This design was run with a modified .lib file in place of the original IHP SG13G2 PDK's. Gate delays, capacitances and power were changed (see the excerpt below), so these are not the results of the original IHP SG13G2. The PDK's .lef, .gds and wire RC files are unchanged.

===== src/rtl/mem_arb_pkg.sv =====
// Shared types and helpers for the unified-memory port arbiter.
package mem_arb_pkg;

  typedef enum logic [1:0] {
    IDLE    = 2'd0,
    BUSY_IF = 2'd1,
    BUSY_D  = 2'd2
  } arb_state_t;

  localparam logic [1:0] SIZE_B = 2'b00;
  localparam logic [1:0] SIZE_H = 2'b01;
  localparam logic [1:0] SIZE_W = 2'b10;

  localparam logic OP_LOAD  = 1'b0;
  localparam logic OP_STORE = 1'b1;

  // Size 2'b11 has no legal encoding, so it is reported as misaligned.
  function automatic logic is_misaligned(input logic [1:0] size, input logic [1:0] lo);
    case (size)
      SIZE_B:  return 1'b0;
      SIZE_H:  return lo[0];
      SIZE_W:  return |lo;
      default: return 1'b1;
    endcase
  endfunction

  function automatic logic [3:0] byte_en(input logic [1:0] size, input logic [1:0] lo);
    case (size)
      SIZE_B:  return 4'b0001 << lo;
      SIZE_H:  return 4'b0011 << lo;
      default: return 4'b1111;
    endcase
  endfunction

endpackage


===== src/rtl/load_align.sv =====
// Load lane select plus sign/zero extension; purely combinational.
module load_align
  import mem_arb_pkg::*;
(
  input  logic [31:0] i_rdata,
  input  logic [1:0]  i_lane,
  input  logic [1:0]  i_size,
  input  logic        i_unsigned,
  output logic [31:0] o_data
);

  logic [31:0] w_shift;

  assign w_shift = i_rdata >> {i_lane, 3'b000};

  always_comb begin
    o_data = i_rdata;
    case (i_size)
      SIZE_B:  o_data = {{24{~i_unsigned & w_shift[7]}}, w_shift[7:0]};
      SIZE_H:  o_data = {{16{~i_unsigned & w_shift[15]}}, w_shift[15:0]};
      default: o_data = i_rdata;
    endcase
  end

endmodule


===== src/rtl/mem_port_arbiter.sv =====
// Fetch vs load/store arbiter for a single-ported memory; valid 2+ cycles after request.
// Define ARB_FAIR_EN for round-robin grant; default is fixed data-over-fetch priority.
module mem_port_arbiter
  import mem_arb_pkg::*;
#(
  parameter int ADDR_W  = 32,
  parameter int TIMEOUT = 16
) (
  input  logic              clk,
  input  logic              reset,
  input  logic              if_req,
  input  logic [ADDR_W-1:0] if_addr,
  output logic              if_valid,
  output logic [31:0]       if_rdata,
  input  logic              d_req,
  input  logic              d_we,
  input  logic [1:0]        d_size,
  input  logic              d_unsigned,
  input  logic [ADDR_W-1:0] d_addr,
  input  logic [31:0]       d_wdata,
  output logic              d_valid,
  output logic [31:0]       d_rdata,
  output logic              err,
  output logic              mem_req,
  output logic              mem_we,
  output logic [ADDR_W-1:0] mem_addr,
  output logic [3:0]        mem_be,
  output logic [31:0]       mem_wdata,
  input  logic [31:0]       mem_rdata,
  input  logic              mem_ack,
  output logic              stall
);

  localparam int CNT_W = (TIMEOUT > 1) ? $clog2(TIMEOUT) : 1;
  localparam logic [CNT_W-1:0] TMO_LAST = CNT_W'(TIMEOUT - 1);

  arb_state_t        r_state, w_state_nxt;
  logic              r_mem_req, r_mem_we;
  logic [ADDR_W-1:0] r_mem_addr;
  logic [3:0]        r_mem_be;
  logic [31:0]       r_mem_wdata, r_if_rdata, r_d_rdata;
  logic              r_if_valid, r_d_valid, r_err;
  logic              r_d_we, r_d_uns;
  logic [1:0]        r_d_size, r_d_lane;
  logic [CNT_W-1:0]  r_wd;

  logic        w_if_live, w_d_live, w_pick_d, w_misal;
  logic        w_grant_if, w_grant_d, w_ack_done, w_tmo;
  logic [31:0] w_load_data;
  logic        w_unused;

  assign w_unused  = ^if_addr[1:0];
  // A requester still holds req during its own valid pulse; that cycle must not re-grant it.
  assign w_if_live = if_req & ~r_if_valid;
  assign w_d_live  = d_req & ~r_d_valid;
  assign w_misal   = is_misaligned(d_size, d_addr[1:0]);
  assign stall     = w_if_live | w_d_live;

`ifdef ARB_FAIR_EN
  logic r_last_d;
  assign w_pick_d = ~w_if_live | ~r_last_d;
  always_ff @(posedge clk) begin
    if (reset) r_last_d <= 1'b0;
    else if (w_grant_d | w_grant_if) r_last_d <= w_grant_d;
  end
`else
  assign w_pick_d = 1'b1;
`endif

  always_comb begin
    w_state_nxt = r_state;
    w_grant_if  = 1'b0;
    w_grant_d   = 1'b0;
    w_ack_done  = 1'b0;
    w_tmo       = 1'b0;
    case (r_state)
      IDLE: begin
        if (w_d_live && w_pick_d) begin
          w_grant_d = 1'b1;
          if (!w_misal) w_state_nxt = BUSY_D;
        end else if (w_if_live) begin
          w_grant_if  = 1'b1;
          w_state_nxt = BUSY_IF;
        end
      end
      BUSY_IF, BUSY_D: begin
        if (mem_ack) begin
          w_ack_done  = 1'b1;
          w_state_nxt = IDLE;
        end else if (r_wd == TMO_LAST) begin
          w_tmo       = 1'b1;
          w_state_nxt = IDLE;
        end
      end
      default: w_state_nxt = IDLE;
    endcase
  end

  load_align u_load_align (
    .i_rdata   (mem_rdata),
    .i_lane    (r_d_lane),
    .i_size    (r_d_size),
    .i_unsigned(r_d_uns),
    .o_data    (w_load_data)
  );

  always_ff @(posedge clk) begin
    if (reset) begin
      r_state     <= IDLE;
      r_mem_req   <= 1'b0;
      r_mem_we    <= 1'b0;
      r_mem_addr  <= '0;
      r_mem_be    <= 4'b0000;
      r_mem_wdata <= 32'h0;
      r_if_valid  <= 1'b0;
      r_if_rdata  <= 32'h0;
      r_d_valid   <= 1'b0;
      r_d_rdata   <= 32'h0;
      r_err       <= 1'b0;
      r_d_we      <= 1'b0;
      r_d_uns     <= 1'b0;
      r_d_size    <= SIZE_W;
      r_d_lane    <= 2'b00;
      r_wd        <= '0;
    end else begin
      r_state    <= w_state_nxt;
      r_if_valid <= 1'b0;
      r_d_valid  <= 1'b0;
      r_err      <= 1'b0;
      if (w_grant_d && w_misal) begin
        r_d_valid <= 1'b1;
        r_err     <= 1'b1;
        r_d_rdata <= 32'h0;
      end else if (w_grant_d) begin
        r_mem_req   <= 1'b1;
        r_mem_we    <= d_we;
        r_mem_addr  <= {d_addr[ADDR_W-1:2], 2'b00};
        r_mem_be    <= byte_en(d_size, d_addr[1:0]);
        r_mem_wdata <= (d_we == OP_STORE) ? (d_wdata << {d_addr[1:0], 3'b000}) : 32'h0;
        r_d_we      <= d_we;
        r_d_uns     <= d_unsigned;
        r_d_size    <= d_size;
        r_d_lane    <= d_addr[1:0];
        r_wd        <= '0;
      end else if (w_grant_if) begin
        r_mem_req   <= 1'b1;
        r_mem_we    <= OP_LOAD;
        r_mem_addr  <= {if_addr[ADDR_W-1:2], 2'b00};
        r_mem_be    <= 4'b1111;
        r_mem_wdata <= 32'h0;
        r_wd        <= '0;
      end
      if (w_ack_done || w_tmo) begin
        r_mem_req <= 1'b0;
        r_err     <= w_tmo;
        if (r_state == BUSY_IF) begin
          r_if_valid <= 1'b1;
          r_if_rdata <= w_ack_done ? mem_rdata : 32'h0;
        end else begin
          r_d_valid <= 1'b1;
          r_d_rdata <= (w_ack_done && r_d_we == OP_LOAD) ? w_load_data : 32'h0;
        end
      end else if (r_state != IDLE) begin
        r_wd <= r_wd + CNT_W'(1);
      end
    end
  end

  assign mem_req   = r_mem_req;
  assign mem_we    = r_mem_we;
  assign mem_addr  = r_mem_addr;
  assign mem_be    = r_mem_be;
  assign mem_wdata = r_mem_wdata;
  assign if_valid  = r_if_valid;
  assign if_rdata  = r_if_rdata;
  assign d_valid   = r_d_valid;
  assign d_rdata   = r_d_rdata;
  assign err       = r_err;

endmodule


===== config.mk =====
export PLATFORM = ihp-sg13g2
export DESIGN_NAME = mem_port_arbiter
export DESIGN_NICKNAME = d
export VERILOG_FILES = /design/src/rtl/mem_arb_pkg.sv /design/src/rtl/load_align.sv /design/src/rtl/mem_port_arbiter.sv
export SDC_FILE = /design/constraint.sdc
export NUM_CORES = 1
export LEC_CHECK = 0
export BUFFER_PORTS_ARGS = -buffer_cell sg13g2_buf_2
export CORE_MARGIN = 24
export CORE_UTILIZATION = 50
export DETAILED_ROUTE_END_ITERATION = 6
export GPL_ROUTABILITY_DRIVEN = 0
export LIB_FILES = /design/modified/sg13g2_stdcell_typ_1p20V_25C.lib
export PLACE_DENSITY = 0.85
export SYNTH_ARGS = -nofsm -noshare
export SYNTH_HDL_FRONTEND = slang
export SYNTH_SLANG_ARGS = --single-unit

===== constraint.sdc =====
create_clock -name clk -period 1.5 [get_ports clk]
set_input_delay 0.225 -clock clk [delete_from_list [all_inputs] [get_ports clk]]
set_output_delay 0.225 -clock clk [all_outputs]
set_load 0.1 [all_outputs]

===== ihp-sg13g2_excerpts/config.mk =====
# From ihp-sg13g2/config.mk (excerpt)
# A value set with ?= is a default, which the design's own settings replace.
export DONT_USE_CELLS += \
sg13g2_lgcp_1 \
sg13g2_sighold \
sg13g2_slgcp_1 \
sg13g2_dfrbp_2
export IO_PLACER_V ?= Metal2
export IO_PLACER_H ?= Metal3
export MIN_ROUTING_LAYER    ?= Metal2
export MAX_ROUTING_LAYER    ?= Metal5

===== ihp-sg13g2_excerpts/tech.lef =====
# From ihp-sg13g2/lef/sg13g2_tech.lef (excerpt)
LAYER Metal2
  TYPE ROUTING ;
  DIRECTION VERTICAL ;
  PITCH 0.48 ;
  WIDTH 0.20 ;
END Metal2
LAYER Metal3
  TYPE ROUTING ;
  DIRECTION HORIZONTAL ;
  PITCH 0.42 ;
  WIDTH 0.20 ;
END Metal3
LAYER Metal4
  TYPE ROUTING ;
  DIRECTION VERTICAL ;
  PITCH 0.48 ;
  WIDTH 0.20 ;
END Metal4
LAYER Metal5
  TYPE ROUTING ;
  DIRECTION HORIZONTAL ;
  PITCH 0.42 ;
  WIDTH 0.20 ;
END Metal5
# From ihp-sg13g2/lef/sg13g2_stdcell.lef (excerpt)
SITE CoreSite
  CLASS CORE ;
  SIZE 0.48 BY 3.78 ;
END CoreSite

===== ihp-sg13g2_excerpts/setRC.tcl =====
# From ihp-sg13g2/setRC.tcl (excerpt)
# kohm/um and pF/um, for estimates until the routed wires are extracted.
set_layer_rc -layer Metal2 -resistance 2.53519E-03 -capacitance 1.69121E-04
set_layer_rc -layer Metal3 -resistance 1.54329E-03 -capacitance 1.82832E-04
set_layer_rc -layer Metal4 -resistance 6.31424E-04 -capacitance 1.66454E-04
set_layer_rc -layer Metal5 -resistance 6.84051E-04 -capacitance 8.57431E-05
set_wire_rc -signal -resistance 2.07259E-03 -capacitance 1.73072E-04
set_wire_rc -clock -resistance 2.48603E-03 -capacitance 1.44812E-04

===== ihp-sg13g2_excerpts/modified/cells.lib =====
/* modified .lib (not the original values) */
/* An excerpt, not the whole library; the values are the modified ones that the flow read. It holds,
   for a selection of cell families, the type with the most instances after synthesis. It also
   covers part of the worst setup path after layout. Some of that path's arcs have their delay
   table, with only the index points near the path's slews and loads. Of an arc's conditions, only
   those that set its delay on the path are kept. The other tables are samples, cut to their first
   index points. Everything else is left out. */
/* /design/modified/sg13g2_stdcell_typ_1p20V_25C.lib (modified) */
library (sg13g2_stdcell_typ_1p20V_25C) {
  delay_model : table_lookup;
  capacitive_load_unit (1,pf);
  leakage_power_unit : "1pW";
  time_unit : "1ns";
  voltage_unit : "1V";
  nom_voltage : 1.2;
  power_lut_template (POWER_7x7ds1) {
    variable_1 : input_transition_time;
    variable_2 : total_output_net_capacitance;
  }
  lu_table_template (TIMING_DELAY_7x7ds1) {
    variable_1 : input_net_transition;
    variable_2 : total_output_net_capacitance;
  }
  power_lut_template (passive_POWER_7x1ds1) {
    variable_1 : input_transition_time;
  }
  cell (sg13g2_a221oi_1) {
    area : 14.5152;
    pin (Y) {
      direction : "output";
      function : "!((A1*A2)+(B1*B2)+C1)";
      max_capacitance : 0.3;
      timing () {
        related_pin : "B2";
        timing_sense : negative_unate;
        timing_type : combinational;
        when : "(A1 * !A2 * B1 * !C1)";
        cell_rise (TIMING_DELAY_7x7ds1) {
          index_1 ("0.0186, 0.0966, 0.174");
          index_2 ("0.0234, 0.039");
          values ( \
            "0.251658, 0.364205", \
            "0.276824, 0.389644", \
            "0.29876, 0.411717" \
          );
        }
      }
    }
    pin (A1) {
      direction : "input";
      capacitance : 0.00240291;
    }
    pin (A2) {
      direction : "input";
      capacitance : 0.002432;
    }
    pin (B1) {
      direction : "input";
      capacitance : 0.00236887;
    }
    pin (B2) {
      direction : "input";
      capacitance : 0.00244668;
    }
    pin (C1) {
      direction : "input";
      capacitance : 0.00231328;
    }
  }
  cell (sg13g2_a22oi_1) {
    area : 10.8486;
    cell_leakage_power : 211.075;
    pin (Y) {
      direction : "output";
      function : "!((A1*A2)+(B1*B2))";
      max_capacitance : 0.3;
      internal_power () {
        related_pin : "B2";
        rise_power (POWER_7x7ds1) {
          index_1 ("0.0186, 0.0966, 0.174");
          index_2 ("0.001, 0.0234, 0.039");
          values ( \
            "0.00318318, 0.00348376, 0.00346925", \
            "0.00285743, 0.00320561, 0.00327993", \
            "0.0029219, 0.00318173, 0.00317123" \
          );
        }
      }
    }
    pin (A1) {
      direction : "input";
      capacitance : 0.00251392;
    }
    pin (A2) {
      direction : "input";
      capacitance : 0.00250751;
    }
    pin (B1) {
      direction : "input";
      capacitance : 0.00246067;
    }
    pin (B2) {
      direction : "input";
      capacitance : 0.00244247;
    }
  }
  cell (sg13g2_and2_1) {
    area : 9.072;
    cell_leakage_power : 203.663;
    pin (X) {
      direction : "output";
      function : "(A*B)";
      max_capacitance : 0.3;
    }
    pin (A) {
      direction : "input";
      capacitance : 0.00266969;
    }
    pin (B) {
      direction : "input";
      capacitance : 0.00266293;
    }
  }
  cell (sg13g2_and4_1) {
    area : 14.5152;
    pin (X) {
      direction : "output";
      function : "(A*B*C*D)";
      max_capacitance : 0.3;
      timing () {
        related_pin : "D";
        timing_sense : positive_unate;
        timing_type : combinational;
        cell_fall (TIMING_DELAY_7x7ds1) {
          index_1 ("0.0186, 0.0966");
          index_2 ("0.001, 0.0234");
          values ( \
            "0.0445526, 0.0798093", \
            "0.0681025, 0.103649" \
          );
        }
      }
    }
    pin (A) {
      direction : "input";
      capacitance : 0.00248826;
    }
    pin (B) {
      direction : "input";
      capacitance : 0.00262058;
    }
    pin (C) {
      direction : "input";
      capacitance : 0.00261575;
    }
    pin (D) {
      direction : "input";
      capacitance : 0.00262411;
    }
  }
  cell (sg13g2_buf_1) {
    area : 7.2576;
    cell_leakage_power : 173.198;
    pin (X) {
      direction : "output";
      function : "A";
      max_capacitance : 0.3;
    }
    pin (A) {
      direction : "input";
      capacitance : 0.00203705;
    }
  }
  cell (sg13g2_buf_2) {
    area : 9.072;
    pin (X) {
      direction : "output";
      function : "A";
      max_capacitance : 0.6;
      timing () {
        related_pin : "A";
        timing_sense : positive_unate;
        timing_type : combinational;
        cell_rise (TIMING_DELAY_7x7ds1) {
          index_1 ("0.0186, 0.0966, 0.174, 0.3294, 0.6408");
          index_2 ("0.001, 0.0468");
          values ( \
            "0.0325196, 0.0731972", \
            "0.0542349, 0.0955393", \
            "0.0682851, 0.110449", \
            "0.0886194, 0.133236", \
            "0.116543, 0.166894" \
          );
        }
      }
    }
    pin (A) {
      direction : "input";
      capacitance : 0.00235733;
    }
  }
  cell (sg13g2_dfrbpq_1) {
    area : 48.9888;
    cell_leakage_power : 622.83;
    pin (Q) {
      direction : "output";
      function : "IQ";
      max_capacitance : 0.3;
      timing () {
        related_pin : "CLK";
        timing_sense : non_unate;
        timing_type : rising_edge;
        cell_fall (TIMING_DELAY_7x7ds1) {
          index_1 ("0.0186, 0.0966");
          index_2 ("0.0234, 0.039, 0.0648");
          values ( \
            "0.115015, 0.134052, 0.165472", \
            "0.135769, 0.154882, 0.186286" \
          );
        }
      }
    }
    pin (CLK) {
      direction : "input";
      capacitance : 0.00296356;
      internal_power () {
        rise_power (passive_POWER_7x1ds1) {
          index_1 ("0.0186, 0.0966");
          values ( \
            "0.0146922, 0.0141785" \
          );
        }
      }
    }
    pin (D) {
      direction : "input";
      capacitance : 0.00151899;
    }
    pin (RESET_B) {
      direction : "input";
      capacitance : 0.00544273;
    }
    ff (IQ,IQN) {
      clear : "RESET_B'";
      clocked_on : "CLK";
      next_state : "D";
    }
  }
  cell (sg13g2_inv_1) {
    area : 5.4432;
    cell_leakage_power : 115.296;
    pin (Y) {
      direction : "output";
      function : "!(A)";
      max_capacitance : 0.3;
      timing () {
        related_pin : "A";
        timing_sense : negative_unate;
        timing_type : combinational;
        cell_rise (TIMING_DELAY_7x7ds1) {
          index_1 ("0.0186, 0.0966, 0.174");
          index_2 ("0.001, 0.0234");
          values ( \
            "0.0205647, 0.0848969", \
            "0.0398334, 0.127379", \
            "0.0494593, 0.16103" \
          );
        }
      }
    }
    pin (A) {
      direction : "input";
      capacitance : 0.00246601;
    }
  }
  cell (sg13g2_mux2_1) {
    area : 18.144;
    cell_leakage_power : 266.046;
    pin (X) {
      direction : "output";
      function : "(!S*A0)+(S*A1)";
      max_capacitance : 0.3;
      timing () {
        related_pin : "A0";
        timing_sense : positive_unate;
        timing_type : combinational;
        cell_rise (TIMING_DELAY_7x7ds1) {
          index_1 ("0.0186, 0.0966");
          index_2 ("0.001, 0.0234, 0.039");
          values ( \
            "0.0544337, 0.103091, 0.133675", \
            "0.0789026, 0.127789, 0.15844" \
          );
        }
      }
      internal_power () {
        related_pin : "S";
        rise_power (POWER_7x7ds1) {
          index_1 ("0.0186, 0.0966");
          index_2 ("0.001, 0.0234");
          values ( \
            "0.00744295, 0.00775504", \
            "0.00736805, 0.00766432" \
          );
        }
      }
    }
    pin (A0) {
      direction : "input";
      capacitance : 0.0025303;
    }
    pin (A1) {
      direction : "input";
      capacitance : 0.002625;
    }
    pin (S) {
      direction : "input";
      capacitance : 0.00459578;
    }
  }
  cell (sg13g2_nand2_1) {
    area : 7.2576;
    cell_leakage_power : 86.9328;
    pin (Y) {
      direction : "output";
      function : "!(A*B)";
      max_capacitance : 0.3;
      timing () {
        related_pin : "B";
        timing_sense : negative_unate;
        timing_type : combinational;
        cell_fall (TIMING_DELAY_7x7ds1) {
          index_1 ("0.0186, 0.0966, 0.174");
          index_2 ("0.001, 0.0234");
          values ( \
            "0.0262957, 0.0961313", \
            "0.0447708, 0.123795", \
            "0.0554784, 0.147269" \
          );
        }
      }
    }
    pin (A) {
      direction : "input";
      capacitance : 0.00242418;
    }
    pin (B) {
      direction : "input";
      capacitance : 0.00250162;
    }
  }
  cell (sg13g2_nand3_1) {
    area : 9.072;
    pin (Y) {
      direction : "output";
      function : "!(A*B*C)";
      max_capacitance : 0.3;
      timing () {
        related_pin : "B";
        timing_sense : negative_unate;
        timing_type : combinational;
        cell_rise (TIMING_DELAY_7x7ds1) {
          index_1 ("0.0186, 0.0966, 0.174");
          index_2 ("0.001, 0.0234");
          values ( \
            "0.0221529, 0.0698215", \
            "0.0427852, 0.102317", \
            "0.0540977, 0.128554" \
          );
        }
      }
    }
    pin (A) {
      direction : "input";
      capacitance : 0.00241901;
    }
    pin (B) {
      direction : "input";
      capacitance : 0.00252797;
    }
    pin (C) {
      direction : "input";
      capacitance : 0.0025025;
    }
  }
  cell (sg13g2_nor2_1) {
    area : 7.2576;
    cell_leakage_power : 99.5082;
    pin (Y) {
      direction : "output";
      function : "!(A+B)";
      max_capacitance : 0.3;
      timing () {
        related_pin : "A";
        timing_sense : negative_unate;
        timing_type : combinational;
        cell_rise (TIMING_DELAY_7x7ds1) {
          index_1 ("0.0186, 0.0966");
          index_2 ("0.001, 0.0234");
          values ( \
            "0.029783, 0.122771", \
            "0.0465835, 0.144868" \
          );
        }
      }
    }
    pin (A) {
      direction : "input";
      capacitance : 0.00249336;
    }
    pin (B) {
      direction : "input";
      capacitance : 0.00239363;
    }
  }
  cell (sg13g2_o21ai_1) {
    area : 9.072;
    cell_leakage_power : 169.698;
    pin (Y) {
      direction : "output";
      function : "!((A1+A2)*B1)";
      max_capacitance : 0.3;
      timing () {
        related_pin : "A1";
        timing_sense : negative_unate;
        timing_type : combinational;
        cell_rise (TIMING_DELAY_7x7ds1) {
          index_1 ("0.0186, 0.0966");
          index_2 ("0.001, 0.0234");
          values ( \
            "0.051468, 0.172193", \
            "0.0734182, 0.197145" \
          );
        }
      }
    }
    pin (A1) {
      direction : "input";
      capacitance : 0.00343898;
    }
    pin (A2) {
      direction : "input";
      capacitance : 0.00340741;
    }
    pin (B1) {
      direction : "input";
      capacitance : 0.00327382;
    }
  }
  cell (sg13g2_or2_1) {
    area : 9.072;
    cell_leakage_power : 204.513;
    pin (X) {
      direction : "output";
      function : "(A+B)";
      max_capacitance : 0.3;
      timing () {
        related_pin : "B";
        timing_sense : positive_unate;
        timing_type : combinational;
        cell_fall (TIMING_DELAY_7x7ds1) {
          index_1 ("0.0186, 0.0966");
          index_2 ("0.001, 0.0234");
          values ( \
            "0.0498895, 0.0874611", \
            "0.0684267, 0.1065" \
          );
        }
      }
    }
    pin (A) {
      direction : "input";
      capacitance : 0.00274031;
    }
    pin (B) {
      direction : "input";
      capacitance : 0.0025498;
    }
  }
  cell (sg13g2_tiehi) {
    area : 7.2576;
    cell_leakage_power : 75.4859;
    pin (L_HI) {
      direction : "output";
      function : "1";
    }
  }
  cell (sg13g2_xnor2_1) {
    area : 14.5152;
    cell_leakage_power : 165.552;
    pin (Y) {
      direction : "output";
      function : "!(A^B)";
      max_capacitance : 0.3;
      timing () {
        related_pin : "A";
        timing_sense : non_unate;
        timing_type : combinational;
        cell_rise (TIMING_DELAY_7x7ds1) {
          index_1 ("0.0186, 0.0966, 0.174");
          index_2 ("0.001, 0.0234, 0.039");
          values ( \
            "0.0571159, 0.195736, 0.290164", \
            "0.0860347, 0.229512, 0.324323", \
            "0.104, 0.258685, 0.354315" \
          );
        }
      }
    }
    pin (A) {
      direction : "input";
      capacitance : 0.00455365;
    }
    pin (B) {
      direction : "input";
      capacitance : 0.00412153;
    }
  }
}

# results with the modified .lib
**Use of the excerpt's cells after synthesis**

Cells by type:

| cell type | count | total area (um2) |
|---|---|---|
| dfrbpq_1 | 147 | 7201.4 |
| nand2_1 | 85 | 616.9 |
| a22oi_1 | 70 | 759.4 |
| nor2_1 | 60 | 435.5 |
| mux2_1 | 56 | 1016.1 |
| and2_1 | 48 | 435.5 |
| o21ai_1 | 41 | 372.0 |
| buf_1 | 30 | 217.7 |
| inv_1 | 27 | 147.0 |
| nand3_1 | 20 | 181.4 |
| buf_2 | 18 | 163.3 |
| or2_1 | 6 | 54.4 |
| a221oi_1 | 4 | 58.1 |
| xnor2_1 | 2 | 29.0 |
| and4_1 | 1 | 14.5 |
| tiehi | 1 | 7.3 |
| other types (21) | 161 | 1975.9 |
| total | 777 | 13685.2 |

**Cell delays on the worst setup path of the routed design**

Extracted parasitics: loads include the wires, and delays are computed at the effective capacitance, not at the whole load.

- Path type: reg2reg
- Launch clock arrival: 0.1880 ns

Arcs:

| cell type | timing arc | transitions | input wire delay (ns) | input slew (ns) | fanout | load capacitance (pF) | arc delay (ns) |
|---|---|---|---|---|---|---|---|
| dfrbpq_1 | CLK to Q | rise to fall | 0.0000 | 0.0146 | 5 | 0.0236 | 0.1141 |
| and4_1 | D to X | fall to fall | 0.0003 | 0.0431 | 5 | 0.0188 | 0.0799 |
| or2_1 | B to X | fall to fall | 0.0003 | 0.0415 | 4 | 0.0150 | 0.0789 |
| a221oi_1 | B2 to Y | fall to rise | 0.0001 | 0.0363 | 6 | 0.0310 | 0.3117 |
| buf_2 | A to X | rise to rise | 0.0008 | 0.3580 | 8 | 0.0450 | 0.1340 |
| buf_2 | A to X | rise to rise | 0.0006 | 0.0617 | 7 | 0.0307 | 0.0706 |
| nand2_1 | B to Y | rise to fall | 0.0010 | 0.0420 | 1 | 0.0085 | 0.0562 |
| nand3_1 | B to Y | fall to rise | 0.0001 | 0.0450 | 1 | 0.0059 | 0.0404 |

- Arrival: 1.0770 ns
- Data required time: 1.6242 ns
- Path slack: 0.5472 ns

# results with the modified .lib
==> results.md <==
* Fmax achieved at ~1000 MHz
* PostCTS Resize Cnt at 0
* Max-fanout violation count at 1
* Setup violators final at 0
* FILL cells at about 1300
* CP Cell Sequence: and4_1 > or2_1 > a221oi_1 > buf_2 > buf_2 > nand2_1 > nand3_1
* Peak supply drop at 8620 µV
* Period utilization at around 64%
* Crit path max-delay family: compound AO/OA/AOI/OAI gates
* Syn_area_per_cell at ~18 µm²
* Detail Route Antenna Nets at 0
* GRT Util Overall at between 10% and 20%
* Synth warn at 1
* Core area at approximately 27000 µm²
* Failing checks: max-fanout violations
* Non-Filler Instances at between 1000 and 1500
* First-pass GRT wire length at ~52 mm
* H-tree levels at 5
* Placed Cells at between 1000 and 1500
* Die area at around 46000 µm²
* Design Power at 0.0151 W
* RSZ-0062 raised after global routing: no
* Inserted Diodes at 0
* Simple-gate share of the synthesized area at between 10% and 20%
* Tap Count at 0
* TritonCTS Sinks at 147
* Largest net degree at the start of global routing at 17
* Final wirelength at approximately 35 mm
* 1st-pass router iterations at 5
* Max cap viols at 0
* Setup tns final at 0 ps
* Post-CTS setup buffers at 0
* R2r setup slk at 550 ps
* Final hold viol count at 0
* DRT iter0 DRCs at ~410
* Nets at approximately 1400
* Critical path launch point type: register
* Minimum clock period at 953 ps
* Compound-cell area share of the yosys netlist at 14.9%
* Data required, critical path at 1620 ps
* I/O pins at between 200 and 300
* Most numerous cell on the critical path: buf_2
* Die outline height at about 210 µm
* Slew Viols, Final at 0
* Post-synthesis sequential area ratio at 52.6%
* Hold-fix buffers at CTS at 0
* Vias in the first global route at 7165
* Hold WS at between 100 and 150 ps
* # rows at 43
* Via count at between 6000 and 7000
* CP max-delay cell: a221oi_1
* Worst-skew pair later-pin latency at approximately 190 ps
* Worst min path class: in -> reg
* Setup Skew at around 4.7 ps
* Clock buffer depth at 3
* Flops & latches, synth at 147
* CTS Buf Count at 49
* CTS tree: done
* Buf/Inv on CP at 2
* CP peak stage delay at about 310 ps
* FF-to-FF path depth at 7
* Hold path startpoint: reset
* Reg-to-Reg Start: r_wd[2]$_SDFF_PP0_
* Root Driver: buf_8
* Post-Synthesis Cell Area at between 10000 and 15000 µm²
* Area grow syn2layout at 35.5%
* Die width at between 200 and 250 µm
* Worst-path clk slew at roughly 20 ps
* Critical Path Source: r_wd[2]$_SDFF_PP0_
* Avg WL per Cell at between 20 and 30 µm
* Main combinational cell family by area after synthesis: simple AND/OR/NAND/NOR gates
* Setup crit end: d_rdata[21]$_SDFF_PP0_
* Worst-Margin Slew at 358 ps
* Crit path max fanout at 8
* Initial antenna violation count at 0
* Overflow after GRT at 0
* Hpwl dp at slightly below 30 mm
* XOR/XNOR Fraction of Synth Area at 0.212%
* Pwr/cell area at 814 nW/µm²
* Fraction of layout cells with a size suffix above 1 at 27.7%
* Vias/cell at approximately 5.5
* Setup CP Type: reg -> reg
* Worst setup EP type: register
* # DRC at 0
* Arrival time at the worst endpoint at about 1100 ps
* IO Port Bufs at 270
* Syn Inst Count at roughly 780
* Status: finished with violations
* Leakage power at around 870 nW
* Initial Utilization at between 50% and 60%
* CP Depth at 7
* Reg2reg end: d_rdata[21]$_SDFF_PP0_
* Slew HR at 85.7%
* Number of distinct library cells after synthesis at 37
* Post-synthesis mux area share at around 7.7%
## cell usage in the layout (no fill, tap or decap), drive strengths merged
cell type  instances
buf              397
a22oi             70
or2                6
a21o              41
nor4              10
tielo              2
dfrbpq           147
o21ai             41
a221oi             4
nor2              63
or3                1
mux4               1
xnor2              2
nand3             20
nor2b             25
inv               28
a21oi             35
and2              48
and4               1
nand2b             8
nor3               8
tiehi            147
nand3b             2
mux2              56
and3               2
or4                1
nand2             86
## worst min path at each step
stage                                 end  cells after the start
2_1_floorplan          r_wd[1]$_SDFF_PP0_                      2
3_3_place_gp        d_rdata[5]$_SDFF_PP0_                      2
3_5_place_dp   mem_wdata[18]$_SDFFE_PP0P_                      2
4_1_cts              mem_req$_SDFFE_PP0P_                      2
5_1_grt              mem_req$_SDFFE_PP0P_                      2
6_report              r_d_we$_SDFFE_PP0P_                      2
## registers in the layout, summed over array words and instances (netlist names)
register / cells
d_rdata: 32
if_rdata: 32
mem_wdata: 32
mem_addr: 30
mem_be: 4
r_wd: 4
r_d_lane: 2
r_d_size: 2
r_state: 2
d_valid: 1
err: 1
if_valid: 1
mem_req: 1
mem_we: 1
r_d_uns: 1
r_d_we: 1
## through the flow
step	instance area [µm²]	utilization (%)	setup WS, ps
6_report	18600	69.1	547
5_1_grt	18600	69.1	488
4_1_cts	18600	69.1	561
3_5_place_dp	16900	62.8	389
3_3_place_gp	16900	62.8	407
2_1_floorplan	14800	-	432
## layout make-up
| class | count | area [µm²] | area share, % |
|---|---|---|---|
| repair buffers | 335 | 2930 | 15.8 |
| inverters | 28 | 154 | 0.831 |
| tie cells | 149 | 1080 | 5.83 |
| multi-input cells | 531 | 5500 | 29.6 |
| flip-flops and latches | 147 | 7200 | 38.8 |
| clock buffers | 62 | 1690 | 9.12 |
## Yosys cell counts (all sizes together)
| cell type | instances | share of area [%] |
|---|---|---|
| or4 | 1 | 0.11 |
| and4 | 1 | 0.11 |
| nor4 | 10 | 0.88 |
| nor2b | 25 | 1.7 |
| nand3b | 2 | 0.19 |
| buf | 69 | 6.0 |
| and3 | 2 | 0.19 |
| mux2 | 56 | 7.4 |
| nand2b | 8 | 0.53 |
| xnor2 | 2 | 0.21 |
| a21o | 41 | 3.8 |
| a21oi | 35 | 2.4 |
| o21ai | 41 | 2.7 |
| tiehi | 1 | 0.053 |
| dfrbpq | 147 | 53 |
| nor3 | 8 | 0.58 |
| tielo | 1 | 0.053 |
| nor2 | 63 | 3.4 |
| mux4 | 1 | 0.28 |
| and2 | 48 | 3.2 |
| nand3 | 20 | 1.3 |
| inv | 28 | 1.1 |
| or2 | 6 | 0.40 |
| a22oi | 70 | 5.5 |
| or3 | 1 | 0.093 |
| a221oi | 4 | 0.42 |
| nand2 | 86 | 4.6 |
## power by group
| group | switching, W | internal, W |
|---|---|---|
| Clock | 0.00137 | 0.00474 |
| Sequential | 0.0000582 | 0.00739 |
| Combinational | 0.00103 | 0.000513 |
## layer usage
metal | up-vias | wire, µm | global-route usage (%)
Metal1 | 3578 | - | -
Metal2 | 3122 | 19100 | 26.2
Metal3 | 184 | 14700 | 15.2
Metal4 | 4 | 1300 | 0.460
Metal5 | - | 17 | 0
## kinds of logic after synthesis
family,after synthesis
simple gates,281
compound gates,191
flops,147
buf+inv,97
mux,57
xor+xnor,2
other cells,2
(Power assumes the default switching activity.)
